`src/rtl/bnn_pkg.sv`:
```
// Shared constants and arithmetic helpers for the BinaryNet fixed-in/binary-weight layer.
// Used by the dot-product sub-module and the layer top.
package bnn_pkg;

    localparam int DEFAULT_INPUT_DIM  = 8;
    localparam int DEFAULT_OUTPUT_DIM = 4;
    localparam int DEFAULT_BIT_CNT    = 8;

    // Widest accumulator the saturation helper accepts.
    localparam int ACC_MAX = 64;

    // One extra bit beyond the growth of INPUT_DIM terms keeps negated minimums exact.
    function automatic int acc_width(input int in_dim, input int bits);
        return bits + $clog2(in_dim) + 1;
    endfunction

    function automatic logic signed [ACC_MAX-1:0] sat_to_bits(
        input logic signed [ACC_MAX-1:0] acc,
        input int unsigned               bits
    );
        logic signed [ACC_MAX-1:0] hi;
        logic signed [ACC_MAX-1:0] lo;
        hi = (64'sd1 <<< (bits - 1)) - 64'sd1;
        lo = -hi - 64'sd1;
        if (acc > hi) begin
            return hi;
        end else if (acc < lo) begin
            return lo;
        end else begin
            return acc;
        end
    endfunction

endpackage

```
`src/rtl/bin_dot_product.sv`:
```
// Full-precision binary-weight dot product for one neuron: conditional negate of each
// sign-extended activation followed by a balanced pairwise adder tree.
module bin_dot_product #(
    parameter int INPUT_DIM = 8,
    parameter int BIT_CNT   = 8,
    parameter int ACC_W     = 12
) (
    input  logic [INPUT_DIM-1:0][BIT_CNT-1:0] value_in,
    input  logic [INPUT_DIM-1:0]              weight_row,
    output logic signed [ACC_W-1:0]           sum
);

    localparam int LEAVES = 1 << $clog2(INPUT_DIM);

    // Heap-ordered tree: node 1 is the root, leaves sit at LEAVES..2*LEAVES-1.
    logic signed [ACC_W-1:0] node [1:2*LEAVES-1];

    for (genvar j = 0; j < LEAVES; j++) begin : g_leaf
        if (j < INPUT_DIM) begin : g_term
            logic signed [ACC_W-1:0] ext;
            assign ext = {{(ACC_W-BIT_CNT){value_in[j][BIT_CNT-1]}}, value_in[j]};
            assign node[LEAVES+j] = weight_row[j] ? ext : -ext;
        end else begin : g_pad
            assign node[LEAVES+j] = '0;
        end
    end

    for (genvar i = 1; i < LEAVES; i++) begin : g_add
        assign node[i] = node[2*i] + node[2*i+1];
    end

    assign sum = node[1];

endmodule

```
`src/rtl/fixed_in_bin_weight.sv`:
```
// Binary-weight fully-connected layer: one dot product per neuron, saturated to BIT_CNT
// and registered, producing a full output vector every clock.
module fixed_in_bin_weight #(
    parameter int INPUT_DIM  = bnn_pkg::DEFAULT_INPUT_DIM,
    parameter int OUTPUT_DIM = bnn_pkg::DEFAULT_OUTPUT_DIM,
    parameter int BIT_CNT    = bnn_pkg::DEFAULT_BIT_CNT
) (
    input  logic                               clk,
    input  logic                               rst,
    input  logic [INPUT_DIM-1:0][BIT_CNT-1:0]  value_in,
    input  logic [OUTPUT_DIM-1:0][INPUT_DIM-1:0] weight,
    output logic [OUTPUT_DIM-1:0][BIT_CNT-1:0] value_out
);

    import bnn_pkg::*;

    localparam int ACC_W = acc_width(INPUT_DIM, BIT_CNT);

    logic signed [ACC_W-1:0]           acc [OUTPUT_DIM];
    logic [OUTPUT_DIM-1:0][BIT_CNT-1:0] sat_val;

    for (genvar o = 0; o < OUTPUT_DIM; o++) begin : g_neuron
        bin_dot_product #(
            .INPUT_DIM (INPUT_DIM),
            .BIT_CNT   (BIT_CNT),
            .ACC_W     (ACC_W)
        ) u_dot (
            .value_in   (value_in),
            .weight_row (weight[o]),
            .sum        (acc[o])
        );

        assign sat_val[o] = BIT_CNT'(sat_to_bits({{(ACC_MAX-ACC_W){acc[o][ACC_W-1]}}, acc[o]},
                                                 BIT_CNT));
    end

    always_ff @(posedge clk) begin
        if (rst) begin
            value_out <= '0;
        end else begin
            value_out <= sat_val;
        end
    end

endmodule

```
`config.mk`:
```
export PLATFORM = ihp-sg13g2
export DESIGN_NAME = fixed_in_bin_weight
export DESIGN_NICKNAME = d
export VERILOG_FILES = /design/src/rtl/bnn_pkg.sv /design/src/rtl/bin_dot_product.sv /design/src/rtl/fixed_in_bin_weight.sv
export SDC_FILE = /design/constraint.sdc
export NUM_CORES = 1
export LEC_CHECK = 0
export BUFFER_PORTS_ARGS = -buffer_cell sg13g2_buf_2
export CAP_MARGIN = 30
export CORE_MARGIN = 20
export CORE_UTILIZATION = 30
export DETAILED_ROUTE_END_ITERATION = 8
export MAX_ROUTING_LAYER = Metal4
export PLACE_DENSITY = 0.48
export REMOVE_ABC_BUFFERS = 1
export SYNTH_ARGS = -nofsm -noshare
export SYNTH_HDL_FRONTEND = slang
export SYNTH_SLANG_ARGS = --single-unit
```
`constraint.sdc`:
```
create_clock -name clk -period 6.48 [get_ports clk]
set_input_delay 1.296 -clock clk [delete_from_list [all_inputs] [get_ports clk]]
set_output_delay 1.296 -clock clk [all_outputs]
set_load 0.02 [all_outputs]
```
`ihp-sg13g2_excerpts/config.mk`:
```
# Some lines of ihp-sg13g2/config.mk
# A value set with ?= is a default, which the design's own settings replace.
export DONT_USE_CELLS += \
sg13g2_lgcp_1 \
sg13g2_sighold \
sg13g2_slgcp_1 \
sg13g2_dfrbp_2
export IO_PLACER_V ?= Metal2
export IO_PLACER_H ?= Metal3
export CORE_MARGIN ?= 17.5
export PLACE_DENSITY ?= 0.65
export MIN_ROUTING_LAYER    ?= Metal2
export MAX_ROUTING_LAYER    ?= Metal5
```
`ihp-sg13g2_excerpts/tech.lef`:
```
# Some lines of ihp-sg13g2/lef/sg13g2_tech.lef
LAYER Metal1
  TYPE ROUTING ;
  DIRECTION HORIZONTAL ;
  PITCH 0.42 ;
  WIDTH 0.16 ;
END Metal1
LAYER Metal2
  TYPE ROUTING ;
  DIRECTION VERTICAL ;
  PITCH 0.48 ;
  WIDTH 0.20 ;
END Metal2
LAYER Metal3
  TYPE ROUTING ;
  DIRECTION HORIZONTAL ;
  PITCH 0.42 ;
  WIDTH 0.20 ;
END Metal3
LAYER Metal4
  TYPE ROUTING ;
  DIRECTION VERTICAL ;
  PITCH 0.48 ;
  WIDTH 0.20 ;
END Metal4
LAYER Metal5
  TYPE ROUTING ;
  DIRECTION HORIZONTAL ;
  PITCH 0.42 ;
  WIDTH 0.20 ;
END Metal5
# Some lines of ihp-sg13g2/lef/sg13g2_stdcell.lef
SITE CoreSite
  CLASS CORE ;
  SIZE 0.48 BY 3.78 ;
END CoreSite
```
`ihp-sg13g2_excerpts/setRC.tcl`:
```
# Some lines of ihp-sg13g2/setRC.tcl
# kohm/um and pF/um, for estimates until the routed wires are extracted.
set_layer_rc -layer Metal2 -resistance 2.53519E-03 -capacitance 1.69121E-04
set_layer_rc -layer Metal3 -resistance 1.54329E-03 -capacitance 1.82832E-04
set_layer_rc -layer Metal4 -resistance 6.31424E-04 -capacitance 1.66454E-04
set_layer_rc -layer Metal5 -resistance 6.84051E-04 -capacitance 8.57431E-05
set_wire_rc -signal -resistance 2.07259E-03 -capacitance 1.73072E-04
set_wire_rc -clock -resistance 2.48603E-03 -capacitance 1.44812E-04
```
`ihp-sg13g2_excerpts/cells.lib`:
```
/* Parts of the Liberty data used for synthesis and timing (excerpt, values as in the source). It
   holds, for a selection of cell families, the type with the most total area after synthesis of the
   first run. It also covers part of the worst setup path after synthesis of the first run. Delay
   tables are given for some arcs of that path. Further tables are examples, with their first few
   index points only. Other cells, attributes and tables are omitted. */
/* ihp-sg13g2/lib/sg13g2_stdcell_typ_1p20V_25C.lib */
library (sg13g2_stdcell_typ_1p20V_25C) {
  delay_model : table_lookup;
  capacitive_load_unit (1,pf);
  leakage_power_unit : "1pW";
  time_unit : "1ns";
  voltage_unit : "1V";
  input_threshold_pct_fall : 50;
  input_threshold_pct_rise : 50;
  nom_temperature : 25;
  nom_voltage : 1.2;
  output_threshold_pct_fall : 50;
  output_threshold_pct_rise : 50;
  slew_lower_threshold_pct_fall : 20;
  slew_lower_threshold_pct_rise : 20;
  slew_upper_threshold_pct_fall : 80;
  slew_upper_threshold_pct_rise : 80;
  operating_conditions (sg13g2_stdcell_typ_1p20V_25C) {
    process : 1;
    temperature : 25;
    voltage : 1.2;
  }
  power_lut_template (POWER_7x7ds1) {
    variable_1 : input_transition_time;
    variable_2 : total_output_net_capacitance;
  }
  lu_table_template (TIMING_DELAY_7x7ds1) {
    variable_1 : input_net_transition;
    variable_2 : total_output_net_capacitance;
  }
  cell (sg13g2_nor2_1) {
    area : 7.2576;
    cell_leakage_power : 82.9235;
    pin (Y) {
      direction : "output";
      function : "!(A+B)";
      max_capacitance : 0.3;
      internal_power () {
        related_pin : "B";
        rise_power (POWER_7x7ds1) {
          index_1 ("0.0186, 0.0966, 0.174");
          index_2 ("0.001, 0.0234");
          values ( \
            "0.00214703, 0.00254861", \
            "0.00206685, 0.00230515", \
            "0.00221496, 0.00228389" \
          );
        }
      }
    }
    pin (A) {
      direction : "input";
      capacitance : 0.00304068;
    }
    pin (B) {
      direction : "input";
      capacitance : 0.00291906;
    }
  }
  cell (sg13g2_nor4_2) {
    area : 21.7728;
    pin (Y) {
      direction : "output";
      function : "!(A+B+C+D)";
      max_capacitance : 0.6;
      timing () {
        related_pin : "B";
        timing_sense : negative_unate;
        timing_type : combinational;
        cell_fall (TIMING_DELAY_7x7ds1) {
          index_1 ("0.0186, 0.0966, 0.174, 0.3294, 0.6408, 1.263, 2.5074");
          index_2 ("0.001, 0.0468, 0.078, 0.1296, 0.216, 0.36, 0.6");
          values ( \
            "0.028477, 0.0832335, 0.11843, 0.176094, 0.272404, 0.431911, 0.697676", \
            "0.0602531, 0.130685, 0.167733, 0.226123, 0.322255, 0.481884, 0.747761", \
            "0.0791979, 0.167678, 0.210402, 0.273212, 0.371287, 0.531, 0.796715", \
            "0.105038, 0.224296, 0.277721, 0.353079, 0.462054, 0.627337, 0.894079", \
            "0.139301, 0.306882, 0.380003, 0.477887, 0.613132, 0.804053, 1.08736", \
            "0.180676, 0.422339, 0.525654, 0.660661, 0.842852, 1.08615, 1.4235", \
            "0.22512, 0.567489, 0.719899, 0.916902, 1.16986, 1.50646, 1.94619" \
          );
        }
      }
    }
    pin (A) {
      direction : "input";
      capacitance : 0.00575888;
    }
    pin (B) {
      direction : "input";
      capacitance : 0.00571716;
    }
    pin (C) {
      direction : "input";
      capacitance : 0.00567206;
    }
    pin (D) {
      direction : "input";
      capacitance : 0.00553397;
    }
  }
  cell (sg13g2_o21ai_1) {
    area : 9.072;
    cell_leakage_power : 126.64;
    pin (Y) {
      direction : "output";
      function : "!((A1+A2)*B1)";
      max_capacitance : 0.3;
    }
    pin (A1) {
      direction : "input";
      capacitance : 0.00337155;
    }
    pin (A2) {
      direction : "input";
      capacitance : 0.0033406;
    }
    pin (B1) {
      direction : "input";
      capacitance : 0.00320963;
    }
  }
  cell (sg13g2_xnor2_1) {
    area : 14.5152;
    cell_leakage_power : 194.767;
    pin (Y) {
      direction : "output";
      function : "!(A^B)";
      max_capacitance : 0.3;
      timing () {
        related_pin : "A";
        timing_sense : non_unate;
        timing_type : combinational;
        cell_rise (TIMING_DELAY_7x7ds1) {
          index_1 ("0.0186, 0.0966, 0.174, 0.3294, 0.6408, 1.263, 2.5074");
          index_2 ("0.001, 0.0234, 0.039, 0.0648, 0.108, 0.18, 0.3");
          values ( \
            "0.0543961, 0.186415, 0.276347, 0.425112, 0.673708, 1.0878, 1.77715", \
            "0.0819378, 0.218583, 0.308879, 0.457737, 0.706543, 1.12047, 1.81123", \
            "0.0990472, 0.246367, 0.337443, 0.486359, 0.735361, 1.15033, 1.8393", \
            "0.12188, 0.295512, 0.392438, 0.544284, 0.793939, 1.20834, 1.89846", \
            "0.150674, 0.374493, 0.486539, 0.652652, 0.911142, 1.32857, 2.01918", \
            "0.186094, 0.487448, 0.627663, 0.825129, 1.11529, 1.55645, 2.25615", \
            "0.232454, 0.638056, 0.827124, 1.08221, 1.43543, 1.94333, 2.70026" \
          );
        }
      }
      internal_power () {
        related_pin : "B";
        rise_power (POWER_7x7ds1) {
          index_1 ("0.0186, 0.0966, 0.174");
          index_2 ("0.001, 0.0234, 0.039");
          values ( \
            "0.00795466, 0.0079216, 0.00774113", \
            "0.00761747, 0.00777512, 0.00773681", \
            "0.00762305, 0.00778906, 0.00773407" \
          );
        }
      }
    }
    pin (A) {
      direction : "input";
      capacitance : 0.00562179;
    }
    pin (B) {
      direction : "input";
      capacitance : 0.00508831;
    }
  }
}
```
=== Use of the excerpt's cells after synthesis of the first run ===
{| class="wikitable"
|+ Instances and area
! library cell !! count !! area (um^2)
|-
| xnor2_1 || 543 || 7881.8
|-
| nor2_1 || 309 || 2242.6
|-
| o21ai_1 || 219 || 1986.8
|-
| nor4_2 || 10 || 217.7
|-
| types not in the excerpt (33) || 1375 || 14648.5
|-
| all cells || 2456 || 26977.3
|}

=== Worst setup path after synthesis of the first run, arc by arc ===
Ideal clock, no wire load.

* Kind: input to register
* Arrival at the input port: 1.2960 ns

{| class="wikitable"
|+ Arcs
! library cell !! arc !! transitions !! input slew (ns) !! fanout !! load capacitance (pF) !! cell delay (ns)
|-
| buf_4 || A -> X || fall -> fall || 0.0000 || 10 || 0.0466 || 0.0850
|-
| nor2_2 || B -> Y || fall -> rise || 0.0491 || 6 || 0.0180 || 0.0947
|-
| or3_1 || C -> X || rise -> rise || 0.0945 || 1 || 0.0023 || 0.0955
|-
| buf_1 || A -> X || rise -> rise || 0.0242 || 3 || 0.0094 || 0.0766
|-
| nand2_1 || B -> Y || rise -> fall || 0.0481 || 1 || 0.0057 || 0.0648
|-
| xor2_1 || A -> X || fall -> fall || 0.0627 || 1 || 0.0051 || 0.1153
|-
| xnor2_1 || B -> Y || fall -> rise || 0.0570 || 3 || 0.0115 || 0.1250
|-
| xor2_1 || B -> X || rise -> rise || 0.1290 || 2 || 0.0103 || 0.1695
|-
| xor2_1 || B -> X || rise -> rise || 0.1246 || 1 || 0.0087 || 0.1589
|-
| buf_8 || A -> X || rise -> rise || 0.1043 || 8 || 0.0274 || 0.1066
|-
| xnor2_1 || A -> Y || rise -> rise || 0.0309 || 4 || 0.0154 || 0.1438
|-
| xnor2_1 || A -> Y || rise -> fall || 0.1596 || 2 || 0.0077 || 0.1266
|-
| (+2 left out) || - || - || - || - || - || -
|-
| and4_1 || C -> X || rise -> rise || 0.1407 || 1 || 0.0087 || 0.2052
|-
| buf_8 || A -> X || rise -> rise || 0.0616 || 4 || 0.0153 || 0.0824
|-
| nor3_2 || B -> Y || rise -> fall || 0.0233 || 1 || 0.0030 || 0.0300
|-
| a221oi_1 || A1 -> Y || fall -> rise || 0.0298 || 3 || 0.0085 || 0.1781
|-
| a221oi_1 || B1 -> Y || rise -> fall || 0.1789 || 1 || 0.0036 || 0.1123
|-
| buf_4 || A -> X || fall -> fall || 0.0885 || 4 || 0.0180 || 0.1080
|-
| mux2_1 || S -> X || fall -> rise || 0.0310 || 1 || 0.0062 || 0.1368
|-
| a21oi_2 || A2 -> Y || rise -> fall || 0.0447 || 4 || 0.0119 || 0.0740
|-
| nor4_1 || B -> Y || fall -> rise || 0.0575 || 1 || 0.0057 || 0.1796
|-
| nor4_2 || B -> Y || rise -> fall || 0.1631 || 1 || 0.0059 || 0.0857
|-
| a21oi_2 || A1 -> Y || fall -> rise || 0.0538 || 7 || 0.0189 || 0.1082
|-
| a21o_1 || B1 -> X || rise -> rise || 0.1116 || 1 || 0.0014 || 0.0923
|}

* Data arrival time: 4.3179 ns
* Data required time: 6.3631 ns
* Slack: 2.0452 ns

==> out/results.ini, run 1 <==
[power_and_ir_drop]
power.leakage_nw=3883
ir_worst_vdd_mv=27.73
power.internal_mw=2.981
finalPower_mw=6.383
p_per_area_nw_per_um2=233.3
swShare_pct=53.24
p_comb_share_pct=87.7
power.share.clock_pct=4.5
p_switching_mw=3.398
power.share.sequential_pct=7.8

[worst_setup_path]
arrival_ns=5.48
worstPathCellList=buf_2 -> buf_1 -> buf_1 -> nor2_2 -> nor2_2 -> xnor2_1 -> xnor2_1 -> xnor2_1 -> xor2_1 -> xor2_1 -> xnor2_1 -> xnor2_1 -> nor2b_2 -> a221oi_1 -> and4_1 -> nor3_2 -> a221oi_1 -> a221oi_1 -> mux2_1 -> a21oi_2 -> nor4_1 -> nor4_2 -> a21oi_2 -> a21o_1
cp_max_fo=8
end_kind=register
cpMaxStageDelayCell=xor2_1
cp_slowest_stage_delay_ns=0.34
crit_type=in2reg
cp_common_cell=xnor2_1
cp_num_cells=24
critical_path_buf_inv_count=3
cp.required_ns=6.53
cp_top_family=XOR/XNOR gates
worstSetupStartpointType=input port

[timing]
tns_ns=0
rsz0062_at_grt=false
finalHoldViolCount=0
drv_fanout=0
setup_viol=0
fmax_mhz=184.4
finalWorstSetupSlack_ns=1.057
min_period_over_period_pct=83.69
slew_headroom_pct=72.71
period_minus_slack_ns=5.423
worst_pin_slew_ns=0.6843
drv_slew=0

[yosys]
ys_seq_area_share_pct=5.811
synthMuxAreaShare_pct=1.009
yosys.area.top_type_share_pct=29.22
netlist_instances=2456
synth_warnings=1
ys.flop_type=dfrbpq_1
synth_comb_area_leader=XOR/XNOR gates
synth_compound_area_share_pct=19.17
synth_area_leaders=xnor2_1 29%, nor2_1 8.3%, o21ai_1 7.4%, nand2_1 6.5%, xor2_1 6.1%
synth_area_sq_um=26980
synth-xor-area-share_pct=35.30
synthSimpleGateAreaFrac_pct=29.79
synth_cell_types=37
synth_top_cell_by_area=xnor2_1
synth_seq_cells=32
syn_avg_cell_area_sq_um=10.98

[final_layout]
nNetsFinal=2583
regMostFlops=value_out
reg.largest.list=value_out (32)
num-fill-cells=6180
largest_reg_flops=32
final_common_cell=xnor2_1
drive_gt1_share_pct=6.847
mostFrequentLayoutCells=543 x xnor2_1, 309 x nor2_1, 241 x nand2_1, 219 x o21ai_1, 164 x a21oi_1
antenna_cells=0
utilization_pct=30.98
area_growth_pct=1.412

[clock_tree]
cts_tree=built
post-cts-setup-buffers=0
cts_resized=0
cts-buffers-inserted=9
h-tree-depth=3
clockBufferDepth=2
cts-root-buf=buf_16
holdBufCountCts=0
clk_pin_slew_ns=0.02
cts_sinks=32

[place]
io_buffers=129
post-place-ws_ns=0.8671
place_congestion=0.6293
dp_hpwl_mm=65.85

[status]
status=complete, no violations

[global_routing]
grt_max_degree=9
grt.total_usage_pct=11.27
overflow=0
antenna_found_initial=0
grt_pass1_wl_mm=108.2
grt_pass1_vias=15287

[floorplan]
die_w_um=339.9
die_h_um=339.9
design.core.area_sq_um=88310
fp.dieArea_sq_um=115500
start_util_pct=30.55
ios=130
taps=0
num_rows=78

[detailed_routing]
ant_nets=0
wl_mm=73.75
first_pass_iters=4
route.detailed.drc=0
drt_iter0_markers=697
vias=15419
wl_per_cell_um=29.70
viasPerCell=6.210

[hold_path]
hold_depth=2
hold_path.class=in2reg

[job]
maxCapViolCount=0

## worst paths after layout
path | startpoint | to | slack, ns
hold / removal | rst | value_out[31] | 1.41
setup / recovery | value_in[32] | value_out[22] | 1.06
## power by group through the flow
stage,Combinational (mW),Sequential (mW),Clock (mW)
4_1_cts,5.64,0.504,0.290
5_1_grt,6.27,0.506,0.300
2_1_floorplan,4.25,0.549,0
3_5_place_dp,5.62,0.505,0
3_3_place_gp,5.53,0.506,0
6_report,5.60,0.500,0.286
## per-layer routing
metal | GRT usage (%) | wire (um)
Metal5 | - | 0
Metal4 | 0.3062 | 2575
Metal3 | 13.64 | 33770
Metal2 | 19.24 | 37400
## synthesized netlist by cell type (5+ instances only)
cell type	n
a221oi_1	29
buf_1	152
nand2_1	241
or2_1	26
nor4_1	23
nor2b_1	70
and3_1	10
and2_1	47
or4_1	9
nand3b_1	5
nor3_2	9
xnor2_1	543
xor2_1	113
nor2_1	309
nor3_1	64
nor4_2	10
nand2b_1	41
inv_1	74
a21oi_1	164
buf_2	48
o21ai_1	219
nor2_2	7
and4_1	6
nand4_1	8
a22oi_1	26
or3_1	24
dfrbpq_1	32
buf_8	10
nand3_1	28
buf_4	9
a21o_1	76
mux2_1	15
## metrics by stage
stage | cell area (sq um) | hold slack, ns | std cells
floorplan | 25210 | 1.349 | 2266
global placement | 26950 | 1.544 | 2474
detailed placement | 26950 | 1.541 | 2474
CTS | 27360 | 1.420 | 2483
global route | 27360 | 1.413 | 2483
finish | 27360 | 1.413 | 2483
## kinds of logic after synthesis
kind of cell              count (synthesis)
and+or+nand+nor                         941
xor gates and xnor gates                656
AOI/OAI and AO/OA                       516
buffers and inverters                   295
DFF                                      32
muxes                                    15
other                                     1
## area by class of cell
type | count | area, sq um | area share (%)
tie | 32 | 232.2 | 0.8489
timing repair buffer | 208 | 1744 | 6.373
clock buffer | 9 | 408.2 | 1.492
inverter | 74 | 402.8 | 1.472
multi-input combinational | 2128 | 23000 | 84.08
sequential | 32 | 1568 | 5.730
Power figures use the tool's default switching activity.
==> run 2: changes to the inputs <==
Settings changed: ABC_AREA set to 1, PLACE_DENSITY 0.48 to 0.5.
Clock period 6.48 ns to 4.5 ns, I/O delays scaled along.
==> run 2 against run 1 <==
Compared with the run above:
- first-iteration DRC count rose by 12%
- combinational power is 18% higher
- non-clock buffer count increased by 13
- cell count increased by 7.6%
- die area decreased by 7.8%
- total power rose by 21%
- critical path depth up 3
- wire length down 8.7%
- count of clock-buffer cells in the layout is the same
- sequential share of layout area up 0.35 points
- largest power group unchanged
==> out/results.ini, run 2 <==
[clock_tree]
h-tree-depth=3
cts-buffers-inserted=9
clockBufferDepth=2
cts_tree=built
cts_sinks=32
cts-root-buf=buf_16
clk_pin_slew_ns=0.02

[final_layout]
largest_reg_flops=32
antenna_cells=0
final_common_cell=nand2_1
drive_gt1_share_pct=10.40
fin_cells=2672
num-fill-cells=5834
area_growth_pct=4.876
mostFrequentLayoutCells=475 x nand2_1, 311 x a21oi_1, 288 x inv_1, 286 x nor2_1, 260 x xnor2_1
stdcell_area_sq_um=25800
reg.largest.list=value_out (32)
nNetsFinal=2772
regMostFlops=value_out

[global_routing]
antenna_found_initial=0
grt_pass1_wl_mm=96.78
grt_max_degree=9
overflow=0
grt.total_usage_pct=11.10
grt_pass1_vias=14107

[worst_setup_path]
startpoint=value_in[49]
crit_type=in2reg
arrival_ns=4.25
cp.required_ns=4.55
worstSetupStartpointType=input port
endpoint=value_out[17]
end_kind=register
cp_max_fo=7

[detailed_routing]
wl_metal3_mm=29.92
first_pass_iters=5
vias=15334
wl_metal4_mm=2.711
route.detailed.drc=0
wl_per_cell_um=25.19
metal2Wirelength_mm=34.69
top_layer=Metal4
ant_nets=0
viasPerCell=5.739
drt_iter0_markers=780
wl_mm=67.32

[place]
place_congestion=0.6084
dp_hpwl_mm=61.54
dp.cells=2638
io_buffers=129
placed_cell_area_sq_um=25160

[yosys]
netlist_instances=2542
synth_cell_types=32
syn_avg_cell_area_sq_um=9.677
synth_top_cell_by_area=xnor2_1
synth_area_sq_um=24600
ys_seq_area_share_pct=6.373
synth-xor-area-share_pct=22.48
yosys.area.top_type_share_pct=15.34
yosysMostFrequentCell=nand2_1
ys.flop_type=dfrbpq_1
ys_top_cells_by_count=476 x nand2_1, 311 x a21oi_1, 288 x inv_1
synthMuxAreaShare_pct=0
synthSimpleGateAreaFrac_pct=41.06
synth_warnings=1
synth_compound_area_share_pct=17.89
synth_comb_area_leader=simple AND/OR/NAND/NOR gates
synth_area_leaders=xnor2_1 15%, nand2_1 14%, a21oi_1 11%, nor2_1 8.5%, xor2_1 7.1%
synth_seq_cells=32

[floorplan]
fp.dieArea_sq_um=106500
die_w_um=326.3
start_util_pct=30.33
die_h_um=326.3
taps=0
design.core.area_sq_um=81100
ios=130
num_rows=75

[power_and_ir_drop]
power.leakage_nw=3504
ir_worst_vdd_mv=11.19
p_per_area_nw_per_um2=298.2
finalPower_mw=7.694

[timing]
setup_viol=0
tns_ns=0
period_minus_slack_ns=4.200
drv_fanout=0
finalHoldViolCount=0
rsz0062_at_grt=true
fmax_mhz=238.1
slew_headroom_pct=82.45
drv_slew=0
whs_ns=0.9172
min_period_over_period_pct=93.34
worst_pin_slew_ns=0.4400

[hold_path]
min_from=rst
hold_path.class=in2reg

[job]
maxCapViolCount=0

[status]
status=complete, no violations

[run 2: worst min path at each step]
stage / slack [ns] / cells past startpoint / endpoint
6_report: 0.92 / 2 / value_out[31]
5_1_grt: 0.87 / 2 / value_out[23]
4_1_cts: 0.89 / 2 / value_out[31]
3_5_place_dp: 1.11 / 2 / value_out[31]
3_3_place_gp: 1.11 / 2 / value_out[23]
2_1_floorplan: 0.95 / 1 / value_out[0]
[run 2: routing by layer]
| layer | vias up | GRT usage (%) |
|---|---|---|
| Metal1 | 8146 | - |
| Metal2 | 6816 | 19.73 |
| Metal4 | 0 | 0.01196 |
| Metal5 | - | - |
| Metal3 | 372 | 13.04 |
[run 2: repair_timing]
item,CTS,global route
setup endpoints to repair,0,28
setup buffers,0,27
gates resized for setup,0,3
hold buffers,0,0
[run 2: kinds of logic (layout without fill, tap and decap cells)]
logic type             after synthesis  after routing
AO/OA/AOI/OAI                      462            462
other                                1             32
flip-flops                          32             32
AND/OR/NAND/NOR                   1236           1236
XOR/XNOR                           381            381
buffers and inverters              430            529
[run 2: final cells by class]
cell class | count | area [sq um] | area share [%]
clock buffers | 9 | 408.2 | 1.583
inverters | 299 | 1662 | 6.443
repair buffers | 221 | 1887 | 7.315
tie cells | 32 | 232.2 | 0.9003
multi-input cells | 2079 | 20040 | 77.68
flip-flops and latches | 32 | 1568 | 6.077
[run 2: through the flow]
step,worst slack [ns],util (%)
after floorplan,0.7812,-
after global placement,0.01922,31.03
after detailed placement,-0.02297,31.03
after CTS,0.1744,31.53
after global routing,-0.02726,31.81
final,0.2999,31.81
[run 2: power breakdown]
group / internal [mW] / total [mW] / switching [mW]
combinational: 2.66 / 6.61 / 3.95
sequential: 0.657 / 0.680 / 0.0223
clock: 0.289 / 0.405 / 0.113
total: 3.60 / 7.69 / 4.09
[run 2: worst max-delay path, cell delays in order]
cell	delay (ns)
buf_2	0.10
nor2_2	0.10
nand4_1	0.14
buf_2	0.11
nor2_1	0.08
nand2b_2	0.09
xnor2_1	0.17
a21oi_1	0.15
xnor2_1	0.14
buf_1	0.08
o21ai_1	0.14
xor2_1	0.17
xor2_1	0.24
nand2_1	0.12
nor2b_1	0.10
xnor2_1	0.13
xor2_1	0.17
xnor2_1	0.16
nand2b_1	0.10
nand3_1	0.07
nand3_1	0.15
buf_1	0.11
a21oi_1	0.07
nand2_1	0.06
o21ai_1	0.13
buf_4	0.16
a21oi_1	0.08
==> run 3: changes to the inputs <==
Settings changed: PLACE_DENSITY 0.5 to not set.
==> run 3 against run 2 <==
Compared with the run above:
- non-clock buffer count down 14
- via count down 1.6%
- global-route usage down 0.73 points
- total power down 2.3%
==> out/results.ini, run 3 (synthesized netlist as in run 2, its figures left out) <==
[clock_tree]
clk_pin_slew_ns=0.02
cts-buffers-inserted=9
cts-root-buf=buf_16
cts_sinks=32
holdBufCountCts=0
h-tree-depth=3
cts_tree=built
clockBufferDepth=2

[status]
status=complete, no violations

[final_layout]
nNetsFinal=2758
antenna_cells=0
fin_cells=2658
mostFrequentLayoutCells=476 x nand2_1, 310 x a21oi_1, 288 x inv_1, 287 x nor2_1, 260 x xnor2_1
utilization_pct=31.72
reg.largest.list=value_out (32)
regMostFlops=value_out
largest_reg_flops=32
final_common_cell=nand2_1
area_growth_pct=4.595
drive_gt1_share_pct=10.61

[timing]
tns_ns=0
fmax_mhz=241.1
period_minus_slack_ns=4.148
min_period_over_period_pct=92.18
drv_fanout=0
worst_pin_slew_ns=0.3804
rsz0062_at_grt=false
finalHoldViolCount=0
slew_headroom_pct=84.83
drv_slew=0
setup_viol=0

[hold_path]
min_from=rst
hold_depth=2
hold-path-endpoint=value_out[7]
hold_path.class=in2reg

[floorplan]
start_util_pct=30.33
fp.dieArea_sq_um=106500
taps=0
num_rows=75
die_h_um=326.3
design.core.area_sq_um=81100
ios=130
die_w_um=326.3

[worst_setup_path]
cp_max_fo=7
cp_common_cell=nand2_2
end_kind=register
cpMaxStageDelayCell=xor2_1
arrival_ns=4.18
cp_slowest_stage_delay_ns=0.20
worstSetupStartpointType=input port
cp.required_ns=4.54
crit_type=in2reg

[detailed_routing]
wl_mm=62.66
viasPerCell=5.674
ant_nets=0
first_pass_iters=5
vias=15081
wl_per_cell_um=23.57
route.detailed.drc=0
drt_iter0_markers=677

[global_routing]
grt_pass1_vias=14205
grt.total_usage_pct=10.37
grt_pass1_wl_mm=91.68
overflow=0
antenna_found_initial=0
grt_max_degree=9

[power_and_ir_drop]
ir_worst_vdd_mv=15.82
power.leakage_nw=3516
p_per_area_nw_per_um2=292.2

[place]
place_congestion=0.6382
io_buffers=129
dp_hpwl_mm=56.87
dp.cells=2630

[job]
maxCapViolCount=0

-- run 3: timing repair --
item	in CTS	in global routing
setup buffers	0	19
endpoints found under the setup margin	0	21
hold endpoints to repair	0	0
resized for setup	0	1
-- run 3: how the worst max path moves through the flow --
stage / slack [ns] / cells after the start / to / start
final: 0.35 / 31 / value_out[24] / value_in[25]
after global routing: 0.005 / 31 / value_out[16] / value_in[48]
after CTS: 0.32 / 27 / value_out[0] / value_in[48]
after detailed placement: 0.13 / 27 / value_out[0] / value_in[48]
after global placement: 0.20 / 33 / value_out[11] / value_in[48]
after floorplan: 0.78 / 27 / value_out[16] / value_in[56]
-- run 3: layer usage --
| layer | global-route usage (%) | vias up | share of wire [%] | wire, um |
|---|---|---|---|---|
| Metal5 | - | - | 0 | 0 |
| Metal4 | 0 | 0 | 3.9 | 2438 |
| Metal3 | 13.21 | 307 | 48 | 29820 |
| Metal2 | 17.15 | 6645 | 49 | 30400 |
| Metal1 | - | 8129 | - | - |
-- run 3: area by class of cell --
| class | count | area (sq um) |
|---|---|---|
| tie cells | 32 | 232.2 |
| multi-input cells | 2079 | 20040 |
| fillers | 5808 | 55380 |
| inverters | 299 | 1662 |
| flip-flops and latches | 32 | 1568 |
| clock buffers | 9 | 408.2 |
| repair buffers | 207 | 1820 |
-- run 3: where the power goes --
| part | switching [mW] | internal (mW) |
|---|---|---|
| logic | 3.84 | 2.59 |
| clock network | 0.106 | 0.290 |
| registers | 0.0237 | 0.657 |
| total | 3.97 | 3.54 |
-- run 3: stage by stage --
step | cell area [sq um] | power [mW] | hold WS, ns | worst slack (ns)
finish | 25730 | 7.518 | 0.9272 | 0.3518
global route | 25730 | 8.355 | 0.9131 | 0.004572
CTS | 25540 | 7.411 | 0.9104 | 0.3163
detailed placement | 25130 | 6.998 | 1.106 | 0.1252
global placement | 25130 | 6.923 | 1.111 | 0.1995
floorplan | 23490 | 5.606 | 0.9499 | 0.7812
-- run 3: critical path: cells and delay by family --
family	cells	cell delay, ns
AOI/OAI and AO/OA	2	0.24
xor gates and xnor gates	7	1.14
buffers and inverters	2	0.24
and+or+nand+nor	20	1.64
